## config.mk

```make
export PLATFORM = ihp-sg13g2
export DESIGN_NAME = uart_tx
export DESIGN_NICKNAME = d
export VERILOG_FILES = /design/src/rtl/uart_tx.sv
export SDC_FILE = /design/constraint.sdc
export NUM_CORES = 1
export LEC_CHECK = 0
export BUFFER_PORTS_ARGS = -buffer_cell sg13g2_buf_4
export CORE_MARGIN = 35
export CORE_UTILIZATION = 30
export CTS_BUF_LIST = sg13g2_buf_16
export CTS_CLUSTER_SIZE = 4
export DETAILED_ROUTE_END_ITERATION = 8
export SLEW_MARGIN = 30
export SYNTH_ARGS = -nofsm -noshare
export SYNTH_HDL_FRONTEND = slang
export SYNTH_SLANG_ARGS = --single-unit
```

## constraint.sdc

```tcl
create_clock -name clk -period 1.6 [get_ports clk]
set_clock_uncertainty 0.2 [all_clocks]
set_input_delay 0.16 -clock clk [delete_from_list [all_inputs] [get_ports clk]]
set_output_delay 0.16 -clock clk [all_outputs]
set_load 0.01 [all_outputs]
```

## src/rtl/uart_tx.sv

```systemverilog
`default_nettype none
// ============================================================================
//  Module      : uart_tx
//  Description : 8N1 UART transmitter with byte FIFO and CTS# flow control.
//                Define UART_TX_PARITY_EN for 8E1 framing with an even parity bit.
//  Revision    : 1.0 - initial release
// ============================================================================
module uart_tx #(
    parameter int CLK_HZ  = 12000000,
    parameter int BAUD    = 115200,
    parameter int FIFO_AW = 4
) (
    input  logic             clk,
    input  logic             reset,
    input  logic [7:0]       data_in,
    input  logic             data_valid,
    output logic             data_ready,
    input  logic             cts,
    output logic             tx,
    output logic             busy,
    output logic [FIFO_AW:0] fifo_count
);

    localparam int               c_CLKS_PER_BIT = CLK_HZ / BAUD;
    localparam int               c_BW           = $clog2(c_CLKS_PER_BIT + 1);
    localparam logic [c_BW-1:0]  c_BAUD_LAST    = c_BW'(c_CLKS_PER_BIT - 1);
    localparam int               c_DEPTH        = 2 ** FIFO_AW;
    localparam logic [FIFO_AW:0] c_FULL         = (FIFO_AW + 1)'(c_DEPTH);

    localparam logic [2:0] S_IDLE   = 3'd0;
    localparam logic [2:0] S_START  = 3'd1;
    localparam logic [2:0] S_DATA   = 3'd2;
    localparam logic [2:0] S_STOP   = 3'd3;
`ifdef UART_TX_PARITY_EN
    localparam logic [2:0] S_PARITY = 3'd4;
`endif

    logic [7:0]         r_mem [c_DEPTH];
    logic [FIFO_AW-1:0] r_wr_ptr;
    logic [FIFO_AW-1:0] r_rd_ptr;
    logic [FIFO_AW:0]   r_count;
    logic               r_cts_meta;
    logic               r_cts_s;
    logic [2:0]         r_state;
    logic [c_BW-1:0]    r_baud;
    logic [2:0]         r_bit_idx;
    logic [7:0]         r_shift;
    logic               r_tx;
`ifdef UART_TX_PARITY_EN
    logic               r_parity;
`endif

    logic w_push;
    logic w_pop;
    logic w_empty;
    logic w_baud_end;
    logic w_tx_next;

    assign data_ready = (r_count != c_FULL);
    assign w_empty    = (r_count == '0);
    assign w_push     = data_valid && data_ready;
    assign w_baud_end = (r_baud == c_BAUD_LAST);
    // CTS is only consulted when a new frame could begin, never mid-frame.
    assign w_pop      = !w_empty && !r_cts_s &&
                        ((r_state == S_IDLE) || ((r_state == S_STOP) && w_baud_end));

    assign tx         = r_tx;
    assign fifo_count = r_count;
    assign busy       = (r_state != S_IDLE) || !w_empty;

    always_comb begin
        w_tx_next = 1'b1;
        case (r_state)
            S_START:  w_tx_next = 1'b0;
            S_DATA:   w_tx_next = r_shift[0];
`ifdef UART_TX_PARITY_EN
            S_PARITY: w_tx_next = r_parity;
`endif
            default:  w_tx_next = 1'b1;
        endcase
    end

    // Storage is not reset; pointers define what is valid.
    always_ff @(posedge clk) begin
        if (w_push) r_mem[r_wr_ptr] <= data_in;
    end

    always_ff @(posedge clk or posedge reset) begin
        if (reset) begin
            r_wr_ptr <= '0;
            r_rd_ptr <= '0;
            r_count  <= '0;
        end else begin
            if (w_push) r_wr_ptr <= r_wr_ptr + 1'b1;
            if (w_pop)  r_rd_ptr <= r_rd_ptr + 1'b1;
            case ({w_push, w_pop})
                2'b10:   r_count <= r_count + 1'b1;
                2'b01:   r_count <= r_count - 1'b1;
                default: r_count <= r_count;
            endcase
        end
    end

    // Synchroniser resets to "not clear to send" so nothing starts before cts is seen.
    always_ff @(posedge clk or posedge reset) begin
        if (reset) begin
            r_cts_meta <= 1'b1;
            r_cts_s    <= 1'b1;
        end else begin
            r_cts_meta <= cts;
            r_cts_s    <= r_cts_meta;
        end
    end

    always_ff @(posedge clk or posedge reset) begin
        if (reset) begin
            r_state   <= S_IDLE;
            r_baud    <= '0;
            r_bit_idx <= '0;
            r_shift   <= '0;
            r_tx      <= 1'b1;
`ifdef UART_TX_PARITY_EN
            r_parity  <= 1'b0;
`endif
        end else begin
            r_tx <= w_tx_next;
            case (r_state)
                S_IDLE: begin
                    r_baud <= '0;
                    if (w_pop) r_state <= S_START;
                end
                S_START: begin
                    if (w_baud_end) begin
                        r_state   <= S_DATA;
                        r_baud    <= '0;
                        r_bit_idx <= '0;
                    end else begin
                        r_baud <= r_baud + 1'b1;
                    end
                end
                S_DATA: begin
                    if (w_baud_end) begin
                        r_baud  <= '0;
                        r_shift <= r_shift >> 1;
                        if (r_bit_idx == 3'd7) begin
`ifdef UART_TX_PARITY_EN
                            r_state <= S_PARITY;
`else
                            r_state <= S_STOP;
`endif
                        end else begin
                            r_bit_idx <= r_bit_idx + 3'd1;
                        end
                    end else begin
                        r_baud <= r_baud + 1'b1;
                    end
                end
`ifdef UART_TX_PARITY_EN
                S_PARITY: begin
                    if (w_baud_end) begin
                        r_state <= S_STOP;
                        r_baud  <= '0;
                    end else begin
                        r_baud <= r_baud + 1'b1;
                    end
                end
`endif
                S_STOP: begin
                    if (w_baud_end) begin
                        r_baud  <= '0;
                        r_state <= w_pop ? S_START : S_IDLE;
                    end else begin
                        r_baud <= r_baud + 1'b1;
                    end
                end
                default: begin
                    r_state <= S_IDLE;
                    r_baud  <= '0;
                end
            endcase
            if (w_pop) begin
                r_shift  <= r_mem[r_rd_ptr];
`ifdef UART_TX_PARITY_EN
                r_parity <= ^r_mem[r_rd_ptr];
`endif
            end
        end
    end

endmodule
`default_nettype wire

```

==> results of run 1 <==
==> critical path, cell delays in order, from the launching register on <==
cell,delay (ps)
dfrbpq_1,210
nor2b_1,150
nand4_1,140
a221oi_1,190
buf_2,180
mux2_2,200
a21o_1,120
==> cells by family (layout without fill, tap and decap cells) <==
| group | after synthesis | in the layout | synth area share, % |
|---|---|---|---|
| AOI/OAI and AO/OA | 38 | 38 | 3.071 |
| xor gates and xnor gates | 17 | 17 | 1.712 |
| muxes | 166 | 166 | 25.45 |
| DFF | 164 | 164 | 55.75 |
| other | 1 | 128 | 0.05037 |
| and+or+nand+nor | 117 | 117 | 7.165 |
| buffers and inverters | 79 | 178 | 6.799 |
==> registers in the layout (all words and copies together), names as in the netlist <==
signal,flops
r_mem,128
r_shift,8
r_baud,7
fifo_count,5
r_rd_ptr,4
r_wr_ptr,4
r_bit_idx,3
r_state,2
r_cts_meta,1
r_cts_s,1
tx,1
==> cells in the mapped netlist (all sizes together) <==
cell,instances
a21oi,10
or3,1
a22oi,4
mux4,32
nor4,4
dlygate4sd2,8
nor2,23
tiehi,1
or2,1
mux2,134
buf,52
nor2b,9
and2,2
xor2,2
dfrbpq,164
nand2b,5
nand2,38
or4,2
a221oi,15
nand4,5
and3,1
and4,3
a21o,1
nor3,9
xnor2,15
o21ai,8
nand3,14
inv,19
==> path summary, 6_finish.rpt <==
check	slack, ps	start	endpoint
hold / removal	50	data_in[2]	r_mem[15][2]
hold reg to reg	100	r_shift[7]	r_shift[7]
setup / recovery	100	r_baud[5]	fifo_count[4]
max in group asynchronous	440	reset	fifo_count[1]
setup reg to reg	100	r_baud[5]	fifo_count[4]
min in group asynchronous	340	reset	r_bit_idx[1]
==> placed cells by master, fill, tap and decap left out, drive strengths merged <==
cell,instances
nand3,14
inv,23
nor4,4
buf,144
dfrbpq,164
nor2b,9
tiehi,128
nand4,5
nand2,38
a21o,1
and3,1
xnor2,15
or3,1
or4,2
mux2,134
o21ai,8
a22oi,4
nand2b,5
dlygate4sd3,11
nor2,23
or2,1
nor3,9
and4,3
a221oi,15
xor2,2
a21oi,10
mux4,32
and2,2
==> final cells by class <==
type	instances	area, um^2	share of cell area [%]
Tie cell	128	929.0	5.165
Clock buffer	49	2223	12.36
Timing Repair Buffer	106	1283	7.133
Multi-Input combinational cell	338	5389	29.96
Inverter	19	103.4	0.5751
Sequential cell	164	8036	44.68
Clock inverter	4	21.77	0.1211
==> what timing repair did <==
| action | 4_1_cts | 5_1_grt |
|---|---|---|
| hold buffers | 11 | 0 |
| gates resized for setup | 0 | 4 |
| setup endpoints to repair | 0 | 24 |
| hold endpoints to repair | 26 | 0 |
==> metrics by stage <==
step                      utilization, %  instances  cell area (um^2)  worst slack [ps]
after floorplan                        -        709             15330             170.2
after global placement             32.98        744             15550             55.03
after detailed placement           32.98        744             15550             54.68
after CTS                          38.12        808             17980             23.69
after global routing               38.13        808             17980            -21.50
final                              38.13        808             17980             102.5
==> metal layers <==
layer | vias to the layer above | GRT usage (%) | part of all wire [%]
Metal1 | 2567 | - | -
Metal5 | - | 0 | 0
Metal3 | 41 | 6.854 | 48
Metal4 | 0 | 0 | 1.2
Metal2 | 2164 | 8.879 | 51
==> power groups by stage <==
stage	Combinational, mW	Sequential (mW)	Clock [mW]
after detailed placement	4.07	8.98	0
after global placement	4.01	8.95	0
after CTS	4.12	8.95	6.08
final	4.08	8.93	6.05
after floorplan	3.40	8.62	0
after global routing	4.43	9.11	6.26
==> impl_results.md, run 1 <==
* Std cell rows at 57
* Tap Cells at 0
* Internal Power at ~15 mW
* WHS Path Cells at 3
* Post-CTS setup buffer count at 0
* Synth Register Bits at 164
* Synthesized cell area at ~0.014 mm^2
* Count of pins over their slew limit at 0
* Antenna-violating nets left at 0
* Synth area leader: dfrbpq_1
* Drt first pass iters at 4
* Hold WC Path Type: in2reg
* CTS buffer count at 49
* Starting Density at 30.56%
* Die Height at approximately 290 um
* Final wirelength at 24.43 mm
* DR iter-0 viols at 174
* CP endpoint kind: flip-flop
* Total track usage at slightly below 4%
* Final layout net count at 818
* Fin crit share at between 90% and 100%
* Failing checks: max-fanout violations
* Vias per cell at between 5 and 6
* Die span in x at between 200 and 300 um
* Final min period at between 1000 and 1500 ps
* Clock Path Buffers at 3
* ANT cells at 0
* Core Footprint at 0.04716 mm^2
* Die area at between 0.08 and 0.09 mm^2
* Yosys warnings at 1
* Library cells used by synthesis at 36
* Net Sw Frac at 20.58%
* Share of the yosys chip area belonging to registers at between 50 and 60%
* CP required at approximately 1600 ps
* Fillers at 2798
* Crit path kind: reg2reg
* Comb pwr share at between 20% and 30%
* Final hold violations at 0
* Peak VDD IR at about 19 mV
* CTS tree: done
* Synth-to-Final Area Change at 24.80%
* Port buffer count at 19
* Worst-skew pair later-pin latency at 290 ps
* R2R cell count at 6
* Post-route DRC at 0
* WL Metal4 at about 290 um
* Clock network fraction of total power at 31.7%
* Max frequency at approximately 0.67 GHz
* First-pass GRT wire length at 37.53 mm
* Vias at about 4800
* Max_cap viols at 0
* Buffer type at the clock tree root: buf_16
* P_sw at 3.922 mW
* IO Pins at 20
* Power, Total at 19.06 mW
* Pwr per Cell Area at 1060 mW/mm^2
* Largest net degree at the start of global routing at 17
* Setup_tns at 0 ps
* Synth Instances at roughly 580
* Placer congestion estimate at 0.4798
* Max-fanout violation count at 1
* RSZ-0062 raised after global routing: yes
* Mapped Avg Cell Area at ~25 um^2
* Outcome: finished with violations
* Wire length on Metal3 at ~12 mm
* Fin Hold WS at between 50 and 60 ps
* Worst-path fanout max at 6
* Reg power frac at a little under half
* Final setup violation count at 0
* CTS Sinks at ~160
* Largest cells by area after synthesis: dfrbpq_1, mux2_1, mux4_1, buf_8, buf_4
* Hpwl dp at around 18 mm
* Reg clk slew, reported paths at about 20 ps
* Post-route Metal2 wirelength at ~12 mm
* Worst setup SP type: flip-flop
* Initial antenna violation count at 0
* Congestion Overflow GR at 0
* WL/cell at roughly 30 um
* Leakage at 1971 nW
* Least-Margin Pin Slew at around 420 ps
* Worst slew margin at a little over four fifths
* Vias in the first global route at around 5300
* H-tree levels at 5
* Share of the synthesized area in the top cell type at 55.75%
* Fraction of layout cells with a size suffix above 1 at roughly 15%
* Worst Path Arrival at between 1000 and 1500 ps
(Power assumes the default switching activity.)
==> run 2: changes to the inputs <==
CELL_PAD_IN_SITES_DETAIL_PLACEMENT = 0   (was default)
CELL_PAD_IN_SITES_GLOBAL_PLACEMENT = 1   (was default)
PLACE_DENSITY_LB_ADDON = 0.1   (was default)
==> impl_results.md, run 2 (synthesized netlist as in run 1, its figures left out) <==
* Drt first pass iters at 4
* H-tree levels at 5
* Internal Power at about 15 mW
* Tap Cells at 0
* Worst setup SP type: flip-flop
* Max_cap viols at 0
* Reg power frac at between 40% and 50%
* WHS Endpoint: r_cts_s
* R2R cell count at 8
* Seq. cell area at ~0.008 mm^2
* Congestion Overflow GR at 0
* Final hold violations at 1
* CP endpoint kind: flip-flop
* Vias at roughly 4800
* Synth-to-Final Area Change at 24.69%
* Buffer type at the clock tree root: buf_16
* Final wirelength at between 20 and 30 mm
* Reg clk slew, reported paths at around 20 ps
* Final cell count without fillers at 806
* Most common cell after layout, fill and taps aside: dfrbpq_1
* Die span in x at about 290 um
* Clock Path Buffers at 3
* Initial antenna violation count at 0
* Reg-to-reg startpoint: r_baud[0]
* Multi-input logic area at 0.005389 mm^2
* Hold Startpoint: r_cts_meta
* Least-Margin Pin Slew at 359.0 ps
* Power, Total at 19.21 mW
* CTS tree: done
* Crit path kind: reg2reg
* Setup_tns at 0 ps
* R2r endpoint: r_rd_ptr[2]
* Dpl ws at about 38 ps
* Worst Path Arrival at roughly 1500 ps
* Std cell rows at 57
* Count of pins over their slew limit at 0
* Largest net degree at the start of global routing at 17
* Worst-path fanout max at 8
* Max reg flops at roughly 130
* Worst-skew pair later-pin latency at 290 ps
* P_sw at 4.042 mW
* CP required at ~1600 ps
* WL/cell at ~34 um
* Pwr per Cell Area at 1069 mW/mm^2
* PnR worst setup slack at a little under 90 ps
* Net Sw Frac at between 20% and 30%
* Leakage at 1972 nW
* Fillers at around 2800
* Critical path origin: r_baud[0]
* Antenna-violating nets left at 0
* Clock network fraction of total power at 31.6%
* Die Height at roughly 290 um
* DR iter-0 viols at roughly 170
* Top flop regs: r_mem: 128 flops, r_shift: 8 flops, r_baud: 7 flops
* Peak VDD IR at 10.85 mV
* IO Pins at 20
* First-pass GRT wire length at 41.29 mm
* Final setup violation count at 0
* Core Footprint at 0.04716 mm^2
* Flop-to-flop setup slack at 90 ps
* Dpl cells at 743
* Vias in the first global route at around 5400
* Vias per cell at 5.933
* Failing checks: negative hold slack, max-fanout violations
* Die area at about 0.084 mm^2
* Final layout net count at between 800 and 900
* ANT cells at 0
* Final min period at about 1500 ps
* Fraction of layout cells with a size suffix above 1 at about 15%
* Hpwl dp at between 20 and 25 mm
* Hold WC Path Type: reg2reg
* Fin Hold WS at -0.1736 ps
* Port buffer count at 19
* CTS buffer count at 49
* Max frequency at between 0.6 and 0.7 GHz
* Fin crit share at between 90% and 100%
* Placer congestion estimate at 0.4675
* Worst slew margin at a little under nine tenths
* Starting Density at a little under a third
* Post-route DRC at 0
* Register with the most flip-flops: r_mem
* WHS Path Cells at 0
* Most frequent cells in the layout: dfrbpq_1, tiehi, mux2_1, buf_16, buf_1
* CTS Sinks at roughly 160
* Max-fanout violation count at 1
* Comb pwr share at a little over a fifth
* Outcome: finished with violations
* RSZ-0062 raised after global routing: no
* Total track usage at under 10%
[run 2: cell count changes in the layout (fill, tap and decap cells not counted), sizes merged]
| cell | before | now |
|---|---|---|
| buf | 144 | 145 |
| dlygate4sd3 | 11 | 8 |
[run 2: worst max path at each step]
stage and end:
6_report r_rd_ptr[2], 5_1_grt r_mem[7][1], 4_1_cts r_rd_ptr[2], 3_5_place_dp r_rd_ptr[2]
3_3_place_gp r_shift[7], 2_1_floorplan r_mem[14][0]
[run 2: stage by stage]
step,area (um^2),hold slack [ps],util [%]
after global routing,17970,8.635,38.10
after floorplan,15330,-16.42,-
after global placement,15570,-10.99,33.02
after detailed placement,15570,-14.41,33.02
final,17970,-0.1736,38.10
after CTS,17950,6.645,38.06
[run 2: cell type report]
type	count	share of cell area, %
flip-flops and latches	164	44.72
repair buffers	104	7.048
multi-input cells	338	29.99
clock inverters	4	0.1212
inverters	19	0.5756
tie cells	128	5.170
clock buffers	49	12.37
[run 2: timing repair]
item	CTS	global route
gates resized for setup	0	2
endpoints found under the setup margin	0	12
hold buffers	8	0
endpoints found under the hold margin	28	0
setup buffers	0	2
[run 2: critical path, stage by stage, from the launching register on]
cell and delay (ps):
dfrbpq_1 220, and3_1 150, nand4_1 120, a221oi_1 160
buf_2 120, buf_8 90, buf_1 110, nand3_1 110
xnor2_1 110
[run 2: routing by layer]
layer	wire (um)	up-vias	GRT usage (%)
Metal5	6	-	0
Metal4	194	2	0
Metal3	13070	44	7.811
Metal2	13980	2169	9.967
Metal1	-	2567	-
[run 2: power groups by stage]
stage          logic (mW)  registers [mW]  clock network [mW]
5_1_grt              4.65            9.08                6.38
4_1_cts              4.33            8.93                6.17
2_1_floorplan        3.40            8.62                   0
6_report             4.22            8.91                6.08
3_5_place_dp         4.29            8.97                   0
3_3_place_gp         4.28            8.92                   0
==> run 3: changes to the inputs <==
CTS_BUF_LIST = sg13g2_buf_8 sg13g2_buf_16   (was sg13g2_buf_16)
clock period = 1.2 ns   (was 1.6 ns; I/O delays follow)
==> impl_results.md, run 3 (synthesized netlist as in run 1, its figures left out) <==
* R2R cell count at 8
* Crit-path most repeated cell: buf_8
* Most common cell after layout, fill and taps aside: dfrbpq_1
* Worst Path Arrival at about 1500 ps
* Hold Startpoint: cts
* Fin crit share at 123.8%
* CP Buf/Inv Count at 3
* Final wirelength at around 29 mm
* Die area at 0.08362 mm^2
* Reg clk slew, reported paths at 30 ps
* Tap Cells at 0
* Max-fanout violation count at 1
* IO Pins at 20
* Hold WC Path Type: in2reg
* Synth-to-Final Area Change at 28.66%
* Pwr per Cell Area at approximately 1300 mW/mm^2
* Fillers at 2819
* Post-route DRC at 0
* WHS Path Cells at 3
* CTS tree: done
* Final layout net count at just under 900
* DR iter-0 viols at around 200
* Crit path kind: reg2reg
* Max_cap viols at 0
* Placer congestion estimate at around 0.47
* R2r endpoint: r_mem[6][6]
* Leakage at a little under 2000 nW
* First-pass GRT wire length at 44.06 mm
* PnR worst setup slack at -285.6 ps
* Failing checks: max-fanout violations, negative setup slack
* CTS buffer count at 49
* Antenna-violating nets left at 0
* Worst-path fanout max at 8
* Fraction of layout cells with a size suffix above 1 at around 22%
* Worst setup SP type: flip-flop
* Peak VDD IR at 22.93 mV
* Die span in x at just under 300 um
* Top flop regs: r_mem: 128 flops, r_shift: 8 flops, r_baud: 7 flops
* CTS Sinks at approximately 160
* Outcome: finished with violations
* Core Footprint at between 0.04 and 0.05 mm^2
* Worst-skew pair later-pin latency at ~370 ps
* Largest net degree at the start of global routing at 17
* Register with the most flip-flops: r_mem
* Power, Total at about 24 mW
* RSZ-0062 raised after global routing: yes
* Starting Density at between 30% and 40%
* Drt first pass iters at 4
* Hpwl dp at about 21 mm
* Congestion Overflow GR at 0
* CP endpoint kind: flip-flop
* Dpl ws at -307.7 ps
* Reg-to-reg startpoint: fifo_count[0]
* Vias in the first global route at around 5800
* WL/cell at roughly 33 um
* Crit path max-delay family: simple AND/OR/NAND/NOR gates
* Std cell rows at 57
* Vias at between 5000 and 6000
* Total track usage at under 10%
* Slowest stage delay, CP at between 200 and 250 ps
* Worst slew margin at a little under nine tenths
* CP required at about 1300 ps
* Flop-to-flop setup slack at -290 ps
* Final setup violation count at 152
* Final core occ at about two fifths
* Final min period at around 1500 ps
* Max frequency at between 0.6 and 0.7 GHz
* Initial antenna violation count at 0
* ANT cells at 0
* Clock Path Buffers at 3
* Worst path slowest cell: or4_1
* Final hold violations at 0
* Most frequent cells in the layout: dfrbpq_1, tiehi, mux2_1, buf_8, buf_1
* Count of pins over their slew limit at 0
* Least-Margin Pin Slew at ~360 ps
* H-tree levels at 5
* Vias per cell at a little under 6
* Buffer type at the clock tree root: buf_8
* Max reg flops at roughly 130
* WHS Endpoint: r_cts_meta
* CP Cell Sequence: or4_1, o21ai_1, buf_8, nor3_2, buf_8, nand2b_1, buf_8, mux2_1
* Die Height at a little under 300 um
* Port buffer count at 19
-- run 3: tightest hold or removal path, cell delays in order --
cell and delay [ps]:
dlygate4sd3_1 350, buf_4 90, inv_1 30
-- run 3: how the worst max path moves through the flow --
stage / startpoint / end / slack, ps / cells after the start
after floorplan: fifo_count[0] / r_mem[14][0] / -210 / 7
after global routing: fifo_count[1] / busy / -370 / 6
after detailed placement: fifo_count[0] / r_mem[3][4] / -310 / 7
after global placement: fifo_count[3] / r_mem[3][6] / -320 / 7
after CTS: fifo_count[1] / r_mem[2][1] / -290 / 8
final: fifo_count[0] / r_mem[6][6] / -290 / 8
-- run 3: final cells by class --
type,count,area (um^2),area share [%]
inverters,19,103.4,0.5578
tie cells,128,929.0,5.011
clock inverters,5,27.22,0.1468
flip-flops and latches,164,8045,43.39
multi-input cells,338,5499,29.66
clock buffers,49,1504,8.113
repair buffers,183,2431,13.11
-- run 3: layer usage --
layer	wire length [um]	GRT usage, %	share of wire [%]
Metal5	0	0	0
Metal3	13460	7.883	46
Metal2	15260	11.03	53
Metal4	303	0	1.0
-- run 3: repair_timing --
item / in CTS / in global routing
setup buffers: 18 / 19
setup endpoints to repair: 155 / 162
pin swaps: 17 / 13
hold buffers: 12 / 0
hold endpoints to repair: 148 / 0
gates resized for setup: 36 / 23
-- run 3: metrics by stage --
stage                     instance area, um^2  hold WS [ps]  instances  setup TNS, ps
after detailed placement                16330        -12.93        801         -31630
after global routing                    18540         17.99        886         -43130
final                                   18540         41.47        886         -31650
after floorplan                         15400        -29.16        709         -25690
after global placement                  16330        -9.271        801         -31070
after CTS                               18380         32.10        883         -33370
-- run 3: power by group --
part | switching (mW) | total (mW) | internal [mW]
Sequential | 0.914 | 11.8 | 10.9
Clock | 1.87 | 5.83 | 3.97
Combinational | 2.58 | 6.67 | 4.10
